Note: the PDK is modified. The flow below ran on ASAP7 with modified .lib files, in which the cells' delays, pin capacitances and power were randomly rescaled. The results are therefore not those of the original ASAP7. The other PDK files (.lef, .gds, wire RC) are unchanged.

$ cat config.mk
export PLATFORM = asap7
export DESIGN_NAME = mult_limb_arbiter
export DESIGN_NICKNAME = d
export VERILOG_FILES = /design/src/rtl/mult_limb_arbiter_pkg.sv /design/src/rtl/mult_limb_arbiter_rr_pick.sv /design/src/rtl/mult_limb_arbiter.sv
export SDC_FILE = /design/constraint.sdc
export NUM_CORES = 1
export LEC_CHECK = 0
export ABC_AREA = 0
export BC_NLDM_LIB_FILES = /design/modified/asap7sc7p5t_AO_RVT_FF_nldm_211120.lib /design/modified/asap7sc7p5t_INVBUF_RVT_FF_nldm_220122.lib /design/modified/asap7sc7p5t_OA_RVT_FF_nldm_211120.lib /design/modified/asap7sc7p5t_SIMPLE_RVT_FF_nldm_211120.lib /design/modified/asap7sc7p5t_SEQ_RVT_FF_nldm_220123.lib
export BUFFER_PORTS_ARGS = -buffer_cell BUFx2_ASAP7_75t_R
export CORE_AREA = 2.5 2.5 60.1 60.3
export CORNER = BC
export DETAILED_ROUTE_END_ITERATION = 10
export DIE_AREA = 0 0 62.6 62.8
export MAX_ROUTING_LAYER = M5
export PLACE_DENSITY = 0.35
export SLEW_MARGIN = 20
export SYNTH_ARGS = -nofsm -noshare
export SYNTH_HDL_FRONTEND = slang
export SYNTH_SLANG_ARGS = --single-unit
$ cat constraint.sdc
# times in ps, capacitances in fF
create_clock -name clk -period 470 [get_ports clk]
set_input_delay 94 -clock clk [delete_from_list [all_inputs] [get_ports clk]]
set_output_delay 94 -clock clk [all_outputs]
set_load 0.5 [all_outputs]
$ cat src/rtl/mult_limb_arbiter_pkg.sv
// Purpose : shared types and defaults for the limb-multiplier arbiter.
// Latency : n/a (declarations only).
// Backpressure: n/a.
package mult_arb_pkg;

    localparam int A_BITS_DEF = 130;
    localparam int B_BITS_DEF = 128;
    localparam int P_BITS_DEF = A_BITS_DEF + B_BITS_DEF;

    typedef enum logic [1:0] {
        ST_IDLE    = 2'd0,
        ST_ISSUE   = 2'd1,
        ST_WAIT    = 2'd2,
        ST_DELIVER = 2'd3
    } arb_state_t;

    // Requester index width; a single requester still needs one bit.
    function automatic int id_width(input int n);
        return (n > 1) ? $clog2(n) : 1;
    endfunction

endpackage

$ cat src/rtl/mult_limb_arbiter_rr_pick.sv
// Purpose : round-robin pick; first set bit of req at or above ptr, wrapping.
// Latency : combinational.
// Backpressure: none; pure function of req and ptr.
// Ports   : req (request vector), ptr (search start), gnt (one-hot),
//           idx (binary index of gnt), any (at least one request).
module rr_pick #(
    parameter int NUM_REQ = 4,
    parameter int ID_W    = 2
) (
    input  logic [NUM_REQ-1:0] req,
    input  logic [ID_W-1:0]    ptr,
    output logic [NUM_REQ-1:0] gnt,
    output logic [ID_W-1:0]    idx,
    output logic               any
);

    // Two passes with last-write-wins: the wrapped requesters (below ptr)
    // are considered first so that any requester at or above ptr overrides
    // them; within each pass the downward loop leaves the lowest index.
    always_comb begin
        gnt = '0;
        idx = '0;
        any = |req;
        for (int i = NUM_REQ - 1; i >= 0; i--) begin
            if (req[i] && (i < int'(ptr))) begin
                gnt    = '0;
                gnt[i] = 1'b1;
                idx    = ID_W'(i);
            end
        end
        for (int i = NUM_REQ - 1; i >= 0; i--) begin
            if (req[i] && (i >= int'(ptr))) begin
                gnt    = '0;
                gnt[i] = 1'b1;
                idx    = ID_W'(i);
            end
        end
    end

endmodule

$ cat src/rtl/mult_limb_arbiter.sv
// Purpose : shares one serial 130x128 limb multiplier among NUM_REQ requesters, round-robin.
// Latency : accept -> start 1 cycle; rsp_valid one edge after mul_done; next accept 1 cycle after rsp handshake.
// Backpressure: one op in flight; req_ready is 0 outside IDLE; DELIVER holds until owner's rsp_ready.
// Ports   : req_valid/req_ready/req_a/req_b   request side (packed operand slices)
//           rsp_valid/rsp_ready/rsp_product   response side (one-hot valid, shared product bus)
//           mul_start/mul_a/mul_b/mul_busy/mul_done/mul_product  multiplier side
//           arb_busy, owner_id, stray_done     status (stray_done sticky until reset)
module mult_limb_arbiter
    import mult_arb_pkg::*;
#(
    parameter  int NUM_REQ = 4,
    parameter  int A_BITS  = A_BITS_DEF,
    parameter  int B_BITS  = B_BITS_DEF,
    localparam int P_BITS  = A_BITS + B_BITS,
    localparam int ID_W    = id_width(NUM_REQ)
) (
    input  logic                        clk,
    input  logic                        reset_n,
    input  logic [NUM_REQ-1:0]          req_valid,
    output logic [NUM_REQ-1:0]          req_ready,
    input  logic [NUM_REQ*A_BITS-1:0]   req_a,
    input  logic [NUM_REQ*B_BITS-1:0]   req_b,
    output logic [NUM_REQ-1:0]          rsp_valid,
    input  logic [NUM_REQ-1:0]          rsp_ready,
    output logic [P_BITS-1:0]           rsp_product,
    output logic                        mul_start,
    output logic [A_BITS-1:0]           mul_a,
    output logic [B_BITS-1:0]           mul_b,
    input  logic                        mul_busy,
    input  logic                        mul_done,
    input  logic [P_BITS-1:0]           mul_product,
    output logic                        arb_busy,
    output logic [ID_W-1:0]             owner_id,
    output logic                        stray_done
);

    arb_state_t           state_q;
    arb_state_t           state_d;
    logic [ID_W-1:0]      rr_ptr_q;
    logic [NUM_REQ-1:0]   pick_gnt;
    logic [ID_W-1:0]      pick_idx;
    logic                 pick_any;
    logic                 owner_ack;
    logic                 accept;
    logic                 capture;
    logic                 release_rsp;

    rr_pick #(
        .NUM_REQ (NUM_REQ),
        .ID_W    (ID_W)
    ) u_rr_pick (
        .req (req_valid),
        .ptr (rr_ptr_q),
        .gnt (pick_gnt),
        .idx (pick_idx),
        .any (pick_any)
    );

    // Only the owner's rsp_ready matters; other requesters are ignored.
    assign owner_ack   = rsp_ready[owner_id];
    assign accept      = (state_q == ST_IDLE) && pick_any;
    assign capture     = (state_q == ST_WAIT) && mul_done;
    assign release_rsp = (state_q == ST_DELIVER) && owner_ack;
    assign arb_busy    = (state_q != ST_IDLE);

    always_ff @(posedge clk or negedge reset_n) begin
        if (!reset_n) begin
            state_q <= ST_IDLE;
        end else begin
            state_q <= state_d;
        end
    end

    always_comb begin
        state_d   = state_q;
        req_ready = '0;
        mul_start = 1'b0;
        case (state_q)
            ST_IDLE: begin
                if (pick_any) begin
                    req_ready = pick_gnt;
                    state_d   = ST_ISSUE;
                end
            end
            ST_ISSUE: begin
                // Start only once the multiplier is free; the pulse lasts
                // exactly one cycle because we leave ISSUE on the same edge.
                if (!mul_busy) begin
                    mul_start = 1'b1;
                    state_d   = ST_WAIT;
                end
            end
            ST_WAIT: begin
                if (mul_done) begin
                    state_d = ST_DELIVER;
                end
            end
            ST_DELIVER: begin
                if (owner_ack) begin
                    state_d = ST_IDLE;
                end
            end
            default: state_d = ST_IDLE;
        endcase
    end

    always_ff @(posedge clk or negedge reset_n) begin
        if (!reset_n) begin
            mul_a       <= '0;
            mul_b       <= '0;
            owner_id    <= '0;
            rsp_product <= '0;
            rsp_valid   <= '0;
            rr_ptr_q    <= '0;
            stray_done  <= 1'b0;
        end else begin
            if (accept) begin
                mul_a    <= req_a[pick_idx*A_BITS +: A_BITS];
                mul_b    <= req_b[pick_idx*B_BITS +: B_BITS];
                owner_id <= pick_idx;
            end
            if (capture) begin
                rsp_product <= mul_product;
                rsp_valid   <= NUM_REQ'(1) << owner_id;
            end
            if (release_rsp) begin
                rsp_valid <= '0;
                // Next search starts just past the requester served last.
                rr_ptr_q  <= (int'(owner_id) == NUM_REQ - 1) ? '0 : owner_id + 1'b1;
            end
            if (mul_done && (state_q != ST_WAIT)) begin
                stray_done <= 1'b1;
            end
        end
    end

endmodule

$ cat asap7_excerpts/config.mk
# Some lines of asap7/config.mk
# The design's config.mk overrides what is set with ?=.
export DONT_USE_CELLS          = *x1p*_ASAP7* *xp*_ASAP7*
export DONT_USE_CELLS          += SDF* ICG*
export IO_PLACER_H             ?= M4
export IO_PLACER_V             ?= M5
export MIN_ROUTING_LAYER       ?= M2
export MIN_CLK_ROUTING_LAYER   ?= M4
export MAX_ROUTING_LAYER       ?= M7
$ cat asap7_excerpts/tech.lef
# Some lines of asap7/lef/asap7_tech_1x_201209.lef
LAYER M2
  TYPE ROUTING ;
  DIRECTION HORIZONTAL ;
  WIDTH 0.018 ;
  PITCH 0.045 0.036 ;
END M2
LAYER M3
  TYPE ROUTING ;
  DIRECTION VERTICAL ;
  PITCH 0.036 ;
  WIDTH 0.018 ;
END M3
LAYER M4
  TYPE ROUTING ;
  DIRECTION HORIZONTAL ;
  PITCH 0.048 ;
  WIDTH 0.024 ;
END M4
LAYER M5
  TYPE ROUTING ;
  DIRECTION VERTICAL ;
  PITCH 0.048 ;
  WIDTH 0.024 ;
END M5
LAYER M6
  TYPE ROUTING ;
  DIRECTION HORIZONTAL ;
  PITCH 0.064 ;
  WIDTH 0.032 ;
END M6
LAYER M7
  TYPE ROUTING ;
  DIRECTION VERTICAL ;
  PITCH 0.064 ;
  WIDTH 0.032 ;
  TYPE ROUTING ;
  DIRECTION VERTICAL ;
END M7
# Some lines of asap7/lef/asap7sc7p5t_28_R_1x_220121a.lef
SITE asap7sc7p5t
  CLASS CORE ;
  SIZE 0.054 BY 0.270 ;
END asap7sc7p5t
$ cat asap7_excerpts/setRC.tcl
# Some lines of asap7/setRC.tcl
# kohm/um and fF/um, for estimates until the routed wires are extracted.
set_layer_rc -layer M2 -resistance 4.62311E-02 -capacitance 1.84542E-01
set_layer_rc -layer M3 -resistance 3.63251E-02 -capacitance 1.53955E-01
set_layer_rc -layer M4 -resistance 2.03083E-02 -capacitance 1.89434E-01
set_layer_rc -layer M5 -resistance 1.93005E-02 -capacitance 1.71593E-01
set_layer_rc -layer M6 -resistance 1.18619E-02 -capacitance 1.76146E-01
set_layer_rc -layer M7 -resistance 1.25311E-02 -capacitance 1.47030E-01
set_wire_rc -signal -resistance 3.23151E-02 -capacitance 1.73323E-01
set_wire_rc -clock -resistance 5.13971E-02 -capacitance 1.44549E-01
$ cat asap7_excerpts/modified/cells.lib
/* modified .lib (not the original values) */
/* Excerpt of the modified library that the flow read. It holds, for a selection of cell families,
   the type with the most instances after synthesis (run 1). Some cells of the worst setup path
   after layout (run 1) are included. Some of that path's arcs have their delay table, with only the
   index points near the path's slews and loads. Of an arc's conditions, only those that set its
   delay on the path are kept. The other tables are samples, cut to their first index points. All
   files have the units and conditions of the first. Other cells, attributes and tables are omitted.
   */
/* /design/modified/asap7sc7p5t_AO_RVT_FF_nldm_211120.lib (modified) */
library (asap7sc7p5t_AO_RVT_FF_nldm_211120) {
  delay_model : table_lookup;
  capacitive_load_unit (1,ff);
  leakage_power_unit : "1pW";
  time_unit : "1ps";
  voltage_unit : "1V";
  input_threshold_pct_fall : 50;
  input_threshold_pct_rise : 50;
  nom_voltage : 0.77;
  output_threshold_pct_fall : 50;
  output_threshold_pct_rise : 50;
  slew_lower_threshold_pct_fall : 10;
  slew_lower_threshold_pct_rise : 10;
  slew_upper_threshold_pct_fall : 90;
  slew_upper_threshold_pct_rise : 90;
  lu_table_template (delay_template_7x7_x1) {
    variable_1 : input_net_transition;
    variable_2 : total_output_net_capacitance;
  }
  power_lut_template (power_template_7x7_x1) {
    variable_1 : input_transition_time;
    variable_2 : total_output_net_capacitance;
  }
  cell (AO21x1_ASAP7_75t_R) {
    area : 0.08748;
    leakage_power () {
      value : 90.2166;
    }
    pin (Y) {
      direction : output;
      function : "(A1 * A2) + (B)";
      internal_power () {
        related_pin : "B";
        when : "(!A1 * !A2)";
        rise_power (power_template_7x7_x1) {
          index_1 ("5, 10, 20");
          index_2 ("0.72, 1.44, 2.88");
          values ( \
            "0.183108, 0.191722, 0.199192", \
            "0.174316, 0.181404, 0.189136", \
            "0.169168, 0.175593, 0.183759" \
          );
        }
      }
    }
    pin (A1) {
      direction : input;
      capacitance : 0.589008;
    }
    pin (A2) {
      direction : input;
      capacitance : 0.602464;
    }
    pin (B) {
      direction : input;
      capacitance : 0.60274;
    }
  }
  cell (AO32x1_ASAP7_75t_R) {
    area : 0.11664;
    pin (Y) {
      direction : output;
      function : "(A1 * A2 * A3) + (B1 * B2)";
      timing () {
        related_pin : "A2";
        timing_sense : positive_unate;
        timing_type : combinational;
        when : "(A1 * A3 * B1 * !B2)";
        cell_rise (delay_template_7x7_x1) {
          index_1 ("10, 20");
          index_2 ("1.44, 2.88, 5.76");
          values ( \
            "23.2459, 28.3529, 37.4959", \
            "25.4937, 30.6114, 39.765" \
          );
        }
      }
    }
    pin (A1) {
      direction : input;
      capacitance : 0.528136;
    }
    pin (A2) {
      direction : input;
      capacitance : 0.44625;
    }
    pin (A3) {
      direction : input;
      capacitance : 0.491576;
    }
    pin (B1) {
      direction : input;
      capacitance : 0.461614;
    }
    pin (B2) {
      direction : input;
      capacitance : 0.420935;
    }
  }
}
/* /design/modified/asap7sc7p5t_INVBUF_RVT_FF_nldm_220122.lib (modified) */
library (asap7sc7p5t_INVBUF_RVT_FF_nldm_211120) {
  lu_table_template (delay_template_7x7_x1) {
    variable_1 : input_net_transition;
    variable_2 : total_output_net_capacitance;
  }
  cell (BUFx2_ASAP7_75t_R) {
    area : 0.0729;
    leakage_power () {
      value : 97.416;
    }
    pin (Y) {
      direction : output;
      function : "A";
      timing () {
        related_pin : "A";
        timing_sense : positive_unate;
        timing_type : combinational;
        cell_rise (delay_template_7x7_x1) {
          index_1 ("5, 10, 20");
          index_2 ("1.44, 2.88, 5.76, 11.52");
          values ( \
            "12.9613, 15.2973, 19.4394, 27.277", \
            "14.5188, 16.8487, 20.9934, 28.8295", \
            "17.2788, 19.5942, 23.7283, 31.5634" \
          );
        }
      }
    }
    pin (A) {
      direction : input;
      capacitance : 0.721303;
    }
  }
  cell (INVx1_ASAP7_75t_R) {
    area : 0.04374;
    leakage_power () {
      value : 28.3761;
    }
    pin (Y) {
      direction : output;
      function : "!A";
      timing () {
        related_pin : "A";
        timing_sense : negative_unate;
        timing_type : combinational;
        cell_rise (delay_template_7x7_x1) {
          index_1 ("5, 10, 20");
          index_2 ("0.72, 1.44, 2.88");
          values ( \
            "4.22141, 5.82654, 8.96965", \
            "5.42272, 7.19338, 10.3223", \
            "7.1228, 9.47477, 13.1809" \
          );
        }
      }
    }
    pin (A) {
      direction : input;
      capacitance : 0.847808;
    }
  }
}
/* /design/modified/asap7sc7p5t_OA_RVT_FF_nldm_211120.lib (modified) */
library (asap7sc7p5t_OA_RVT_FF_nldm_211120) {
  lu_table_template (delay_template_7x7_x1) {
    variable_1 : input_net_transition;
    variable_2 : total_output_net_capacitance;
  }
  power_lut_template (power_template_7x7_x1) {
    variable_1 : input_transition_time;
    variable_2 : total_output_net_capacitance;
  }
  cell (OA211x2_ASAP7_75t_R) {
    area : 0.11664;
    leakage_power () {
      value : 192.273;
    }
    pin (Y) {
      direction : output;
      function : "(A1 * B * C) + (A2 * B * C)";
      timing () {
        related_pin : "A1";
        timing_sense : positive_unate;
        timing_type : combinational;
        cell_rise (delay_template_7x7_x1) {
          index_1 ("5, 10");
          index_2 ("1.44, 2.88");
          values ( \
            "13.3577, 15.348", \
            "14.3373, 16.2616" \
          );
        }
      }
      internal_power () {
        related_pin : "C";
        when : "(!A1 * A2 * B)";
        rise_power (power_template_7x7_x1) {
          index_1 ("5, 10, 20");
          index_2 ("1.44, 2.88, 5.76");
          values ( \
            "0.234615, 0.240748, 0.250188", \
            "0.232439, 0.238365, 0.247886", \
            "0.229739, 0.234745, 0.237665" \
          );
        }
      }
    }
    pin (A1) {
      direction : input;
      capacitance : 0.606106;
    }
    pin (A2) {
      direction : input;
      capacitance : 0.638869;
    }
    pin (B) {
      direction : input;
      capacitance : 0.489459;
    }
    pin (C) {
      direction : input;
      capacitance : 0.500932;
    }
  }
}
/* /design/modified/asap7sc7p5t_SIMPLE_RVT_FF_nldm_211120.lib (modified) */
library (asap7sc7p5t_SIMPLE_RVT_FF_nldm_250407) {
  lu_table_template (delay_template_7x7) {
    variable_1 : input_net_transition;
    variable_2 : total_output_net_capacitance;
  }
  cell (AND2x2_ASAP7_75t_R) {
    area : 0.08748;
    cell_leakage_power : 148.965;
    leakage_power () {
      value : 148.965;
    }
    pin (Y) {
      direction : output;
      function : "(A * B)";
    }
    pin (A) {
      direction : input;
      capacitance : 0.712564;
    }
    pin (B) {
      direction : input;
      capacitance : 0.727034;
    }
  }
  cell (AND4x1_ASAP7_75t_R) {
    area : 0.10206;
    pin (Y) {
      direction : output;
      function : "(A * B * C * D)";
      timing () {
        related_pin : "D";
        timing_sense : positive_unate;
        timing_type : combinational;
        cell_rise (delay_template_7x7) {
          index_1 ("20, 40, 80");
          index_2 ("0.72, 1.44");
          values ( \
            "15.0655, 16.9401", \
            "15.999, 17.92", \
            "17.387, 19.3473" \
          );
        }
      }
    }
    pin (A) {
      direction : input;
      capacitance : 0.828563;
    }
    pin (B) {
      direction : input;
      capacitance : 0.773462;
    }
    pin (C) {
      direction : input;
      capacitance : 0.77126;
    }
    pin (D) {
      direction : input;
      capacitance : 0.793871;
    }
  }
  cell (NAND2x1_ASAP7_75t_R) {
    area : 0.08748;
    cell_leakage_power : 69.3717;
    leakage_power () {
      value : 69.3717;
    }
    pin (Y) {
      direction : output;
      function : "(!A) + (!B)";
      timing () {
        related_pin : "B";
        timing_sense : negative_unate;
        timing_type : combinational;
        cell_rise (delay_template_7x7) {
          index_1 ("5, 10, 20");
          index_2 ("1.44, 2.88");
          values ( \
            "7.64712, 11.295", \
            "9.12308, 12.779", \
            "11.8128, 15.8836" \
          );
        }
      }
    }
    pin (A) {
      direction : input;
      capacitance : 1.32715;
    }
    pin (B) {
      direction : input;
      capacitance : 1.32908;
    }
  }
  cell (NOR2x1_ASAP7_75t_R) {
    area : 0.08748;
    cell_leakage_power : 39.9094;
    leakage_power () {
      value : 39.9094;
    }
    pin (Y) {
      direction : output;
      function : "(!A * !B)";
      timing () {
        related_pin : "A";
        timing_sense : negative_unate;
        timing_type : combinational;
        cell_rise (delay_template_7x7) {
          index_1 ("5, 10, 20");
          index_2 ("0.72, 1.44, 2.88");
          values ( \
            "7.07036, 9.03887, 12.889", \
            "8.34035, 10.3717, 14.2411", \
            "9.97651, 12.3984, 16.6979" \
          );
        }
      }
    }
    pin (A) {
      direction : input;
      capacitance : 1.22017;
    }
    pin (B) {
      direction : input;
      capacitance : 1.23669;
    }
  }
  cell (OR2x2_ASAP7_75t_R) {
    area : 0.08748;
    cell_leakage_power : 110.003;
    leakage_power () {
      value : 110.003;
    }
    pin (Y) {
      direction : output;
      function : "(A) + (B)";
      timing () {
        related_pin : "A";
        timing_sense : positive_unate;
        timing_type : combinational;
        cell_fall (delay_template_7x7) {
          index_1 ("40, 80, 160");
          index_2 ("1.44, 2.88, 5.76");
          values ( \
            "25.3594, 28.1003, 32.6449", \
            "30.7134, 33.6017, 38.3034", \
            "38.4085, 41.5195, 46.4707" \
          );
        }
      }
    }
    pin (A) {
      direction : input;
      capacitance : 0.729131;
    }
    pin (B) {
      direction : input;
      capacitance : 0.726493;
    }
  }
  cell (TIEHIx1_ASAP7_75t_R) {
    area : 0.04374;
    cell_leakage_power : 0.812955;
    leakage_power () {
      value : 0.812955;
    }
    pin (H) {
      direction : output;
      function : "1";
    }
  }
  cell (XOR2x2_ASAP7_75t_R) {
    area : 0.16038;
    cell_leakage_power : 159.297;
    leakage_power () {
      value : 159.297;
    }
    pin (Y) {
      direction : output;
      function : "(A * !B) + (!A * B)";
      timing () {
        related_pin : "A";
        timing_sense : non_unate;
        timing_type : combinational;
        cell_rise (delay_template_7x7) {
          index_1 ("5, 10");
          index_2 ("1.44, 2.88, 5.76");
          values ( \
            "19.7156, 21.9221, 25.6782", \
            "20.9679, 23.178, 26.9333" \
          );
        }
      }
    }
    pin (A) {
      direction : input;
      capacitance : 1.36428;
    }
    pin (B) {
      direction : input;
      capacitance : 1.48198;
    }
  }
}
/* /design/modified/asap7sc7p5t_SEQ_RVT_FF_nldm_220123.lib (modified) */
library (asap7sc7p5t_SEQ_RVT_FF_nldm_220123) {
  lu_table_template (delay_template_7x7) {
    variable_1 : input_net_transition;
    variable_2 : total_output_net_capacitance;
  }
  power_lut_template (passive_power_template_7x1) {
    variable_1 : input_transition_time;
  }
  cell (DFFASRHQNx1_ASAP7_75t_R) {
    area : 0.37908;
    leakage_power () {
      value : 228.805;
    }
    pin (QN) {
      direction : output;
      function : "IQN";
      timing () {
        related_pin : "CLK";
        timing_sense : non_unate;
        timing_type : rising_edge;
        cell_fall (delay_template_7x7) {
          index_1 ("5, 10, 20");
          index_2 ("11.52, 23.04");
          values ( \
            "51.7865, 71.754", \
            "52.8913, 72.8417", \
            "54.909, 74.8555" \
          );
        }
      }
    }
    pin (CLK) {
      direction : input;
      capacitance : 0.523278;
      internal_power () {
        when : "(!D * !RESETN * !SETN * !QN)";
        rise_power (passive_power_template_7x1) {
          index_1 ("5, 10");
          values ( \
            "0.304395, 0.299991" \
          );
        }
      }
    }
    pin (D) {
      direction : input;
      capacitance : 0.648366;
    }
    pin (RESETN) {
      direction : input;
      capacitance : 0.835025;
    }
    pin (SETN) {
      direction : input;
      capacitance : 1.21104;
    }
    ff (IQN,IQNN) {
      clear : "!SETN";
      clocked_on : "CLK";
      next_state : "!D";
      preset : "!RESETN";
    }
  }
}
Results with the modified .lib:
Word level (Yosys, flattened, before mapping)
Cells that the tools add are included.
{ "op_classes": {"n_mux": 28, "n_eq_ne": 9, "n_addsub": 1, "shifts": 3, "n_mul": 1, "n_reduce_logical": 15, "order_cmp": 7} }
{ "op_table": {"columns": ["operator", "count"], "rows": [
  ["$shiftx 520x11->130", 1],
  ["$shiftx 512x10->128", 1],
  ["$mux 4", 10],
  ["$mux 2", 12],
  ["$logic_and 1x1->1", 10],
  ["$ne 2x2->1 const B", 5],
  ["$mul 2x7->9 const B", 1],
  ["$pmux 2 s4", 1],
  ["$eq 2x1->1 const B", 2],
  ["$eq 2x2->1 const B", 2],
  ["$ge 1x2->1 const A", 2],
  ["$lt 1x2->1 const A", 2],
  ["$reduce_and 4->1", 1],
  ["$reduce_bool 2->1", 2],
  ["$reduce_or 4->1", 1],
  ["$shl 1x2->4 const A", 1],
  ["$lt 2x3->1 const B", 1],
  ["$mux 1", 3],
  ["$mux 3", 1],
  ["$add 2x1->2 const B", 1],
  ["$bmux 1 s2", 1],
  ["$ge 2x2->1 const A", 1],
  ["$logic_not 2->1", 1],
  ["$lt 2x2->1 const A", 1]
]} }
{ "word_totals": {"word_cells": 72, "register_bits": 527, "input_bits": 1302} }

Logic depth before layout (Yosys ltp)
Gate-level depths: netlist (run 1).
{ "depth": {"word_depth": 11, "depth_mapped": 9, "ltp_nobuf": 5} }

By module
A second synthesis (run 1) with hierarchy kept.
{ "hier_totals": {"hier_cells": 3998, "area_unflattened_um2": 481.607} }
{ "by_module_without_submodules": {"columns": ["mod", "cells_per_inst", "area_each_um2", "instances"], "rows": [
  ["mult_limb_arbiter", 3969, 478.691, 1],
  ["rr_pick", 29, 2.916, 1]
]} }

Worst setup path after synthesis (run 1)
No wires, ideal clock.
{ "synth_timing": {"path_kind": "in2reg", "start": "input port req_valid[3]", "end": "register mul_a[0]", "stages": 9, "path_slack_ps": 193.6, "setup_ps": 3.8, "arrival_time_ps": 272.7, "n_path_buf": 4, "path_cell_list": "BUFx5 -> INVx1 -> AO22x1 -> BUFx2 -> OA21x2 -> BUFx2 -> BUFx2 -> AO221x1 -> OA211x2"} }
{ "synth_via": {"elab_chain_cells": 6} }
{ "synth_rtl": {"columns": ["element", "line", "rtl"], "rows": [
  ["start: declaration", "mult_limb_arbiter.sv:19", "input logic [NUM_REQ-1:0] req_valid,"],
  ["$mux 2 (4 in series)", "mult_limb_arbiter_rr_pick.sv:32", "if (req[i] && (i >= int'(ptr))) begin"],
  ["$mul 2x7->9", "mult_limb_arbiter.sv:118", "mul_a <= req_a[pick_idx*A_BITS +: A_BITS];"],
  ["$shiftx 520x11->130", "mult_limb_arbiter.sv:118", null],
  ["end signal: assignment", "mult_limb_arbiter.sv:118", null],
  ["end: declaration", "mult_limb_arbiter.sv:27", "output logic [A_BITS-1:0] mul_a,"]
]} }
Parallel ways exist; a longest one is shown, timed or not.
A chain may end at the register's enable or synchronous reset.

Worst setup path after layout (run 1)
{ "layout_timing": {"start": "register rr_ptr_q[1]", "end": "output port req_ready[0]"} }
{ "layout_via": {"elab_chain_cells": 10} }
{ "layout_rtl": {"columns": ["element", "line", "rtl"], "rows": [
  ["start: declaration", "mult_limb_arbiter.sv:39", "logic [ID_W-1:0] rr_ptr_q;"],
  ["start signal: assignment", "mult_limb_arbiter.sv:129", "rr_ptr_q <= (int'(owner_id) == NUM_REQ - 1) ? '0 : owner_id + 1'b1;"],
  ["$lt 1x2->1", "mult_limb_arbiter_rr_pick.sv:25", "if (req[i] && (i < int'(ptr))) begin"],
  ["$logic_and 1x1->1", "mult_limb_arbiter_rr_pick.sv:25", null],
  ["$mux 4 (2 in series)", "mult_limb_arbiter_rr_pick.sv:25", null],
  ["$mux 4 (3 in series)", "mult_limb_arbiter_rr_pick.sv:32", null],
  ["$mux 4 *", "mult_limb_arbiter_rr_pick.sv:32", null],
  ["$mux 4 *", "mult_limb_arbiter.sv:80", "if (pick_any) begin"],
  ["$mux 4 *", "mult_limb_arbiter.sv:78", "case (state_q)"],
  ["end: declaration", "mult_limb_arbiter.sv:20", "output logic [NUM_REQ-1:0] req_ready,"]
]} }
Every way passes the cells marked *; elsewhere a longest branch is shown, timed or not.

Use of the excerpt's cells after synthesis (run 1)
{ "synth_cell_usage": {"columns": ["cell", "count", "area_um2"], "rows": [
  ["INVx1", 532, 23.270],
  ["DFFASRHQNx1", 527, 199.775],
  ["AO21x1", 526, 46.014],
  ["OA211x2", 522, 60.886],
  ["AND2x2", 519, 45.402],
  ["BUFx2", 321, 23.401],
  ["NAND2x1", 269, 23.532],
  ["OR2x2", 5, 0.437],
  ["AO32x1", 2, 0.233],
  ["AND4x1", 2, 0.204],
  ["NOR2x1", 2, 0.175],
  ["XOR2x2", 1, 0.160],
  ["TIEHIx1", 1, 0.044],
  ["types not in the excerpt (14)", 317, 44.717],
  ["all cells", 3546, 468.251]
]} }

Slew, load and delay along the final worst setup path (run 1)
With extracted wires. A load is pins plus wire; the timer also models wire resistance, so a delay can differ from the table's value at that load.
{ "layout_launch": {"path_kind": "reg2out", "launch_clock_arrival_ps": 81.1} }
{ "layout_arcs": {"columns": ["cell", "arc", "edge_in_out", "wire_delay_in_ps", "in_slew_ps", "load_fF", "cell_delay_ps"], "rows": [
  ["DFFASRHQNx1", "CLK to QN", "rise to fall", 0.0, 14.8, 14.71, 53.3],
  ["OR2x2", "A to Y", "fall to fall", 10.6, 73.7, 3.84, 34.2],
  ["NAND2x1", "B to Y", "fall to rise", 0.3, 17.0, 2.12, 12.8],
  ["AO32x1", "A2 to Y", "rise to rise", 0.1, 19.6, 4.38, 34.5],
  ["AND4x1", "D to Y", "rise to rise", 2.0, 38.7, 1.34, 17.5],
  ["BUFx2", "A to Y", "rise to rise", 0.2, 9.8, 4.47, 18.5]
]} }
{ "layout_path_end": {"arrival_time_ps": 266.6, "required_time_ps": 376.0, "path_slack_ps": 109.4} }

Results with the modified .lib:
==> key figures, run 1 <==
Run status
  • Status: completed

Placed design
  • DP Wirelength: between 30 and 40 mm
  • Gp weighted congestion: 0.7035
  • I/O Buffers: between 1.5k and 2k
  • Placed Cells incl. Taps: 6289

Worst setup path
  • Worst Setup SP: rr_ptr_q[1]
  • Max stage delay on crit path: 53 ps
  • Worst Setup End Kind: primary output
  • CP required: 376 ps
  • Critical path class: flop to primary output
  • Critical Path Source Type: flop
  • CP max FO: 12
  • Critical Path AT: 267 ps
  • Reg2Reg Launch Point: rr_ptr_q[0]
  • Cell Chain, Critical Path: OR2x2 > NAND2x1 > AO32x1 > AND4x1 > BUFx2
  • Crit-path slowest cell: DFFASRHQNx1

Timing
  • Final Cycle Share: 0.7672
  • Relative slew slack: 0.2229
  • Fin. max-slew vios: 0
  • Sum Neg Setup Slack: 0 ps
  • Final worst path period need: ~360 ps
  • Number of hold violations in the final report: 0
  • # setup viols final: 0
  • Tightest Pin Transition: ~250 ps
  • Achievable clock frequency: between 2000 and 3000 MHz
  • RSZ-0062 raised after global routing: no
  • Skew final: ~11 ps

Final layout
  • Fin nets: 7199
  • Layout area overhead: 41.03%
  • Ant diodes: 0
  • Final Non-Filler Cells: 6562
  • Fillers: roughly 15k
  • Most common cell after layout, fill and taps aside: BUFx2
  • Commonest non-fill, non-tap cells in the layout: 2046 x BUFx2, 532 x INVx1, 527 x DFFASRHQNx1, 527 x TIEHIx1, 524 x AO21x1
  • Share of layout cells above drive strength 1: 0.5509

Routing
  • DRT iter0 DRCs: between 1k and 1.5k
  • DR WL M4: 6.537 mm
  • Max Used Layer: M5
  • DRT Wirelength: 36.96 mm
  • Routed vias: around 50k
  • WL/cell: about 5.6 um
  • DRC viols: 0
  • Pre-antenna DRT Iters: 5
  • Vias per Instance: ~7.6
  • ANT nets after route: 0
  • DR WL M3: around 15 mm
  • Wl on M2: approximately 12 mm

Power and ir drop
  • P per Cell Area: 19140 nW/um^2
  • Worst VDD drop: between 0.004 and 0.005 V
  • Lkg Pwr: 420.2 nW

Die
  • Die area: 3931 sq um
  • DIE WIDTH: 62.60 um
  • # IOs: 1831
  • Die Ht: 62.80 um
  • Core area: 3307 sq um
  • Rows: around 210
  • Initial core utilization: 0.1416

Logic synthesis
  • Syn Area/Cell: 0.1321 sq um
  • Sequential share of the synthesized area: 0.4266
  • Mapped cell area: 468.3 sq um
  • Synth cell types: 27
  • Yosys reg bits: 527
  • Yosys warns: 1
  • Cells after Synth: about 3.5k

Global routing
  • First-pass GRT wire length: 45.60 mm
  • Overflow after GRT: 0
  • Largest net degree at the start of global routing: 83
  • Number of global-route vias before repair: 42.96k
  • Total GRT Usage: 0.1386

Clocking
  • CTS resizes: 0
  • Clk sink count: between 500 and 600
  • # Post-CTS Setup Buffers: 0
  • CTS HTree Levels: 1
  • Clk slew on worst S/H paths: 16 ps
  • # hold bufs at CTS: ~210
  • Root buf cell: BUFx16f
  • TritonCTS clock tree: done
  • TritonCTS Buffers: 30
  • Worst skew pair latency: 89 ps
  • Clk buf depth: 3

Run
  • MaxCap Viol Count: 0

Min path
  • Worst Hold Class: primary input to flop
  • Hold Crit Start: mul_product[46]
[power by group]
group	total (mW)	internal (mW)	switching [mW]
Combinational	7.59	4.02	3.57
Sequential	3.25	2.66	0.588
Clock	1.80	1.04	0.764
Total	12.6	7.72	4.92
[worst paths after layout]
check,cells past startpoint,slack [ps],to
worst max-delay path,5,109,req_ready[0]
worst max register to register,8,123,mul_a[101]
worst min register to register,1,32,stray_done
worst min-delay path,3,27,rsp_product[46]
max in group asynchronous,3,252,mul_a[68]
min in group asynchronous,1,32,rsp_product[166]
[cells in the mapped netlist (all sizes together)]
cell	n	area, sq um
AOI221	1	0.2041
AND3	7	0.6124
DFFASRHQN	527	199.8
OA21	7	0.7144
AO22	1	0.1312
OAI21	3	0.3499
XOR2	1	0.1604
AO21	528	46.22
BUF	351	27.37
AO221	260	37.91
OR4	2	0.2041
NAND2	269	23.53
OA211	522	60.89
INV	532	23.27
OR2	5	0.4374
AND4	2	0.2041
AND2	519	45.40
TIEHI	1	0.04374
NOR3	1	0.1604
AO32	2	0.2333
OR3	3	0.2624
NOR2	2	0.1750
[cells by family after synthesis]
family,Yosys count,synth area share
other,1,0.00009341
AOI/OAI and AO/OA,1324,0.3132
buffers and inverters,883,0.1081
and+or+nand+nor,810,0.1516
xor gates and xnor gates,1,0.0003425
DFF,527,0.4266
[through the flow]
| step | hold WS (ps) | power [mW] | cell area (sq um) | worst slack (ps) | util |
|---|---|---|---|---|---|
| 4_1_cts | 0.02362 | 12.77 | 658.6 | 92.95 | 0.1991 |
| 3_3_place_gp | 31.33 | 10.64 | 626.5 | 85.06 | 0.1894 |
| 2_1_floorplan | 27.92 | 8.041 | 491.3 | 193.6 | - |
| 3_5_place_dp | 31.23 | 10.66 | 627.4 | 86.48 | 0.1897 |
| 6_report | 26.87 | 12.64 | 660.4 | 109.4 | 0.1997 |
| 5_1_grt | 17.85 | 13.16 | 660.4 | 94.66 | 0.1997 |
[final cells by class]
| cell class | instances | area (sq um) | area share |
|---|---|---|---|
| inverter | 532 | 23.27 | 0.03524 |
| sequential | 527 | 199.8 | 0.3025 |
| multi-input combinational | 2135 | 218.1 | 0.3303 |
| clock buffer | 41 | 14.55 | 0.02203 |
| clock inverter | 15 | 1.196 | 0.001810 |
| tap | 641 | 18.69 | 0.02830 |
| timing repair buffer | 2144 | 161.7 | 0.2449 |
| tie | 527 | 23.05 | 0.03491 |
[routing by layer]
| metal | vias to the layer above | global-route usage |
|---|---|---|
| M1 | 16340 | - |
| M6 | 0 | - |
| M3 | 4205 | 0.1892 |
| M2 | 28220 | 0.1942 |
| M4 | 1118 | 0.09045 |
| M5 | 0 | 0.05766 |
| M7 | - | - |
[state kept, by name, summed over array words and instances (netlist names)]
register     flops
rsp_valid        4
mul_a          130
rr_ptr_q         2
mul_b          128
stray_done       1
rsp_product    258
state_q          2
owner_id         2
[critical path, delay by kind of cell, from the launching register on]
| kind | cells | cell delay, ps |
|---|---|---|
| compound gates | 1 | 35 |
| buf+inv | 1 | 18 |
| flops | 1 | 53 |
| simple gates | 3 | 64 |
Power figures use the tool's default switching activity.
==> inputs of run 2 (changes only) <==
- CORE_AREA: 2.5 2.5 60.1 60.3 -> 2.5 2.5 59.9 60.1
- DIE_AREA: 0 0 62.6 62.8 -> 0 0 62.4 62.6
- PLACE_DENSITY: 0.35 -> 0.36
- clock period: 470 -> 297 ps (I/O delays scaled with it)
Results with the modified .lib:
==> run 2 against run 1 <==
  * Combinational power is 82% higher
  * Utilization is 3.2 points higher
  * Design area is 15% higher
  * Via count is 12% higher
  * Wire length is 3.2% higher
  * Critical path depth is 1 higher
  * Die area is 0.64% lower
  * Register-to-register slack worse by 110 ps
  * Global-route usage is 0.55 points higher
  * Count of clock-buffer cells in the layout is 7 lower
  * Hold slack worse by 20 ps
  * Clock power is 59% higher
  * Critical endpoint unchanged
  * Largest cell class is now buffers
==> key figures, run 2 (synthesis results as in run 1) <==
Run status
  • Status: completed

Min path
  • Hold EP: mul_a[10]
  • Worst Hold Class: primary input to flop
  • Hold Crit Start: req_a[140]
  • WHS Path Cells: 3

Die
  • Core area: 3283 sq um
  • Die Ht: 62.60 um
  • DIE WIDTH: 62.40 um
  • Die area: a little under 4000 sq um
  • Initial core utilization: 0.1426
  • Rows: approximately 210
  • # IOs: 1831

Routing
  • DR WL M4: approximately 7 mm
  • WL/cell: 4.859 um
  • DR WL M3: 15.61 mm
  • Wl on M2: ~12 mm
  • Vias per Instance: 7.127
  • DRT iter0 DRCs: around 1.5k
  • Routed vias: 55.96k
  • Pre-antenna DRT Iters: 7
  • DRT Wirelength: ~38 mm
  • ANT nets after route: 0
  • DRC viols: 0

Timing
  • Relative slew slack: 0.4280
  • Final Cycle Share: 0.9716
  • Sum Neg Setup Slack: 0 ps
  • Achievable clock frequency: 3466 MHz
  • WHS: 7.131 ps
  • Fin worst setup slack: 8.443 ps
  • Tightest Pin Transition: 183.0 ps
  • Skew final: 12.59 ps
  • Fin. max-slew vios: 0
  • Final worst path period need: 288.6 ps
  • RSZ-0062 raised after global routing: yes
  • Number of hold violations in the final report: 0
  • # setup viols final: 0

Power and ir drop
  • Lkg Pwr: 496.4 nW
  • Worst VDD drop: slightly above 0.007 V
  • Clk pwr share: 0.131
  • Comb pwr share: 0.633
  • Final Power: 21.82 mW
  • P per Cell Area: 28740 nW/um^2
  • Sequential power share: 0.235
  • Switch share: 0.3841
  • Net Switching: between 8 and 9 mW
  • Total internal power: approximately 13 mW

Global routing
  • Overflow after GRT: 0
  • Largest net degree at the start of global routing: 63
  • Number of global-route vias before repair: 48.39k
  • Total GRT Usage: 0.1442
  • First-pass GRT wire length: between 40 and 50 mm

Worst setup path
  • Worst Path Buf+Inv: 2
  • Reg2Reg Launch Point: rr_ptr_q[1]
  • Critical Path AT: roughly 230 ps
  • CP required: around 240 ps
  • Max stage delay on crit path: 33 ps
  • R2r worst-path depth: 11
  • R2R Setup Slk: approximately 11 ps
  • CP delay by family, top: simple AND/OR/NAND/NOR gates
  • Worst reg2reg endpoint: mul_a[5]
  • CP max FO: 3
  • Critical path class: flop to primary output
  • Worst Setup End Kind: primary output
  • Most used cell, CP: BUFx3
  • Crit-path slowest cell: DFFASRHQNx1
  • Cell Chain, Critical Path: BUFx3 > OR2x2 > NAND2x1 > AO32x2 > AND4x1 > BUFx3
  • Critical Path Source Type: flop

Final layout
  • Final Non-Filler Cells: 7852
  • Ant diodes: 0
  • Max FFs per register: 258
  • Biggest regs: rsp_product (258), mul_a (130), mul_b (128)
  • Largest Register: rsp_product
  • Fin nets: around 8.5k
  • Commonest non-fill, non-tap cells in the layout: 3212 x BUFx2, 532 x INVx1, 527 x DFFASRHQNx1, 527 x TIEHIx1, 524 x AO21x1
  • Final Cell Area: 759.4 sq um
  • Post-layout util: 0.2313
  • Most common cell after layout, fill and taps aside: BUFx2
  • Share of layout cells above drive strength 1: 0.6321
  • Layout area overhead: 62.18%

Placed design
  • Gp weighted congestion: 0.7126
  • I/O Buffers: 1830
  • Pre-CTS setup slack: -9.285 ps
  • Placed instance area: between 600 and 700 sq um
  • DP Wirelength: approximately 32 mm
  • Placed Cells incl. Taps: 6397

Clocking
  • Root buf cell: BUFx16f
  • Worst skew pair latency: about 90 ps
  • TritonCTS Buffers: 31
  • CTS HTree Levels: 1
  • TritonCTS clock tree: done
  • Clk buf depth: 3
  • Clk sink count: 527
  • Clk slew on worst S/H paths: about 17 ps

Run
  • MaxCap Viol Count: 0
-- run 2: cell types whose count changed in the layout (fill, tap and decap cells not counted), sizes merged --
cell,change
BUF,+1284
CKINVDC,+5
INV,+4
-- run 2: worst min-delay path, delay by kind of cell --
| family | cells | cell delay (ps) |
|---|---|---|
| buffers and inverters | 1 | 11 |
| AO/OA/AOI/OAI | 2 | 31 |
-- run 2: final cells by class --
class / count / area [sq um]
repair buffers: 3435 / 259.7
flip-flops and latches: 527 / 199.8
inverters: 532 / 23.27
clock buffers: 34 / 13.53
fillers: 15570 / 2523
well taps: 638 / 18.60
tie cells: 527 / 23.05
clock inverters: 24 / 3.178
multi-input cells: 2135 / 218.3
-- run 2: worst max path at each step --
stage	start	endpoint	slack, ps	depth (start not counted)
2_1_floorplan	req_valid[3]	mul_a[0]	55	9
3_3_place_gp	req_valid[0]	mul_b[45]	-9	8
3_5_place_dp	req_valid[0]	mul_a[108]	-9	8
4_1_cts	rr_ptr_q[0]	req_ready[0]	-7	5
5_1_grt	rr_ptr_q[1]	req_ready[0]	-9	6
6_report	rr_ptr_q[1]	req_ready[0]	8	6
-- run 2: what timing repair did --
item,4_1_cts,5_1_grt
endpoints found under the hold margin,575,89
setup buffers,4,8
gates cloned,0,0
resized for setup,5,9
pin swaps,2,3
setup endpoints to repair,4,85
hold buffers,1295,89
-- run 2: power by group through the flow --
stage	registers (mW)	clock network [mW]	logic, mW
finish	5.13	2.87	13.8
global route	5.20	2.99	14.5
CTS	5.14	2.95	13.9
detailed placement	5.21	0	12.0
global placement	5.22	0	12.0
floorplan	5.03	0	7.70
-- run 2: per-layer routing --
layer,up-vias,track usage,part of all wire
M7,-,-,0
M6,0,-,0
M5,0,0.06133,0.092
M4,1114,0.09725,0.18
M3,4564,0.1945,0.41
M2,31350,0.2003,0.32
M1,18930,-,-
==> inputs of run 3 (changes only) <==
- CORE_AREA: 2.5 2.5 59.9 60.1 -> 2.5 2.5 60.2 60.4
- DIE_AREA: 0 0 62.4 62.6 -> 0 0 62.7 62.9
- PLACE_DENSITY: 0.36 -> 0.35
- clock period: 297 -> 301 ps (I/O delays scaled with it)
Results with the modified .lib:
==> run 3 against run 2 <==
  * Largest cell class unchanged
  * Die area is 0.96% higher
  * Largest power group unchanged
  * Critical path depth stayed put
  * Non-clock buffer count is 142 higher
  * Clock skew is 1.7 ps higher
  * The flow now finishes with violations (setup timing)
==> key figures, run 3 (synthesis results as in run 1) <==
Timing
  • Relative slew slack: 0.2755
  • Fin. max-slew vios: 0
  • Achievable clock frequency: 3308 MHz
  • Final worst path period need: approximately 300 ps
  • Skew final: 14.30 ps
  • # setup viols final: 1
  • RSZ-0062 raised after global routing: yes
  • Tightest Pin Transition: 231.8 ps
  • WHS: 7.275 ps
  • Fin worst setup slack: -1.289 ps
  • Final Cycle Share: 1.004
  • Number of hold violations in the final report: 0

Power and ir drop
  • Worst VDD drop: 0.007845 V
  • Switch share: 0.3836
  • Comb pwr share: 0.639
  • Clk pwr share: 0.128
  • Sequential power share: 0.233
  • Final Power: 21.68 mW
  • Total internal power: 13.37 mW
  • Lkg Pwr: 506.8 nW
  • Net Switching: slightly above 8 mW
  • P per Cell Area: 28120 nW/um^2

Worst setup path
  • Cell Chain, Critical Path: BUFx3 > OR2x2 > NAND2x1 > AO32x1 > AND4x1 > BUFx3
  • Critical Path AT: 242 ps
  • Critical path class: flop to primary output
  • Crit-path slowest cell: DFFASRHQNx1
  • CP required: 241 ps
  • Worst Path Buf+Inv: 2
  • Max stage delay on crit path: ~33 ps
  • CP max FO: 3
  • Most used cell, CP: BUFx3
  • R2R Setup Slk: between 2 and 3 ps
  • R2r worst-path depth: 12
  • Reg2Reg Launch Point: rr_ptr_q[0]
  • Worst reg2reg endpoint: mul_a[33]
  • Worst Setup End Kind: primary output
  • Critical Path Source Type: flop
  • CP delay by family, top: simple AND/OR/NAND/NOR gates

Clocking
  • TritonCTS Buffers: 30
  • Root buf cell: BUFx16f
  • Clk sink count: 527
  • CTS HTree Levels: 1
  • TritonCTS clock tree: done
  • Clk slew on worst S/H paths: roughly 18 ps
  • Clk buf depth: 3
  • Worst skew pair latency: 86 ps

Final layout
  • Most common cell after layout, fill and taps aside: BUFx2
  • Max FFs per register: ~260
  • Final Cell Area: 771.1 sq um
  • Fin nets: between 8k and 9k
  • Largest Register: rsp_product
  • Ant diodes: 0
  • Share of layout cells above drive strength 1: 0.6387
  • Final Non-Filler Cells: 7995
  • Layout area overhead: 64.68%
  • Biggest regs: rsp_product (258), mul_a (130), mul_b (128)
  • Commonest non-fill, non-tap cells in the layout: 3348 x BUFx2, 532 x INVx1, 527 x DFFASRHQNx1, 527 x TIEHIx1, 524 x AO21x1

Min path
  • Hold EP: mul_b[113]
  • Worst Hold Class: primary input to flop
  • Hold Crit Start: req_b[369]
  • WHS Path Cells: 3

Die
  • # IOs: 1831
  • DIE WIDTH: 62.70 um
  • Core area: 3314 sq um
  • Die Ht: 62.90 um
  • Initial core utilization: 0.1413
  • Die area: 3944 sq um
  • Rows: ~210

Routing
  • WL/cell: around 4.8 um
  • Vias per Instance: roughly 7
  • DRT iter0 DRCs: 1396
  • DRT Wirelength: 38.41 mm
  • ANT nets after route: 0
  • Routed vias: 57.57k
  • DRC viols: 0
  • Pre-antenna DRT Iters: 5

Global routing
  • Most used routing layer: M2
  • Number of global-route vias before repair: 48.23k
  • First-pass GRT wire length: 47.68 mm
  • Total GRT Usage: 0.1427
  • Largest net degree at the start of global routing: 66
  • GR Util M4: 0.08816
  • GR Util M2: 0.2099
  • Grt M3 use: 0.1965
  • Overflow after GRT: 0

Placed design
  • Placed Cells incl. Taps: between 6k and 7k
  • Gp weighted congestion: 0.6921
  • DP Wirelength: 32.25 mm
  • Placed instance area: 638.6 sq um
  • I/O Buffers: 1830

Run status
  • Status: finished with violations
  • Failing checks: setup timing

Run
  • MaxCap Viol Count: 0
run 3: cell types whose count changed in the layout (fill, tap and decap cells not counted), moves of 2 or more:
cell          delta
AND3x2           -2
BUFx12f          +9
BUFx2          +136
BUFx3            -8
BUFx4            +8
BUFx4f           +4
BUFx6f          -10
CKINVDCx5p33     -2
CKINVDCx6p67     -2
INVx3            -4
INVx5            +2
INVx6            +3
run 3: final cells by class:
class                      instances  area, sq um
multi-input combinational       2135        218.3
tap                              641        18.69
clock buffer                      33        13.09
sequential                       527        199.8
clock inverter                    23        2.741
timing repair buffer            3577        272.2
fill                           15810         2543
tie                              527        23.05
inverter                         532        23.27
run 3: power groups by stage:
stage	Combinational [mW]	Clock [mW]	Sequential (mW)
floorplan	7.59	0	4.96
global placement	11.9	0	5.12
detailed placement	11.8	0	5.11
CTS	13.6	2.89	5.04
global route	14.5	2.92	5.10
finish	13.9	2.78	5.05
run 3: metal layers:
layer	vias up	wire (um)
M1	19210	-
M2	32300	12960
M3	4920	16210
M4	1140	6369
M5	0	2876
M6	0	0
M7	-	0
run 3: stage by stage:
stage / setup slack [ps] / TNS (ps) / utilization
floorplan: 58.35 / 0 / -
global placement: -15.19 / -572.3 / 0.1927
detailed placement: -24.73 / -1189 / 0.1927
CTS: -24.89 / -61.39 / 0.2261
global route: -17.27 / -312.4 / 0.2327
finish: -1.289 / -1.289 / 0.2327
run 3: worst min-delay path: stages:
cell     delay (ps)
BUFx2            12
AO221x1          20
OA211x2          16
run 3: worst max path at each step:
stage                               to  slack (ps)  cells past startpoint    startpoint
after floorplan               mul_a[0]          58                      9  req_valid[3]
after global placement       mul_a[67]         -15                      8  req_valid[0]
after detailed placement      mul_a[0]         -25                      8  req_valid[0]
after CTS                 req_ready[0]         -25                      6   rr_ptr_q[0]
after global routing      req_ready[0]         -17                      6   rr_ptr_q[0]
final                     req_ready[0]          -1                      6   rr_ptr_q[0]
run 3: timing repair:
item / 4_1_cts / 5_1_grt
hold buffers: 1293 / 228
cloned: 0 / 11
setup endpoints to repair: 4 / 77
hold endpoints to repair: 601 / 217
setup buffers: 6 / 17
pin swaps: 3 / 6
resized for setup: 2 / 43
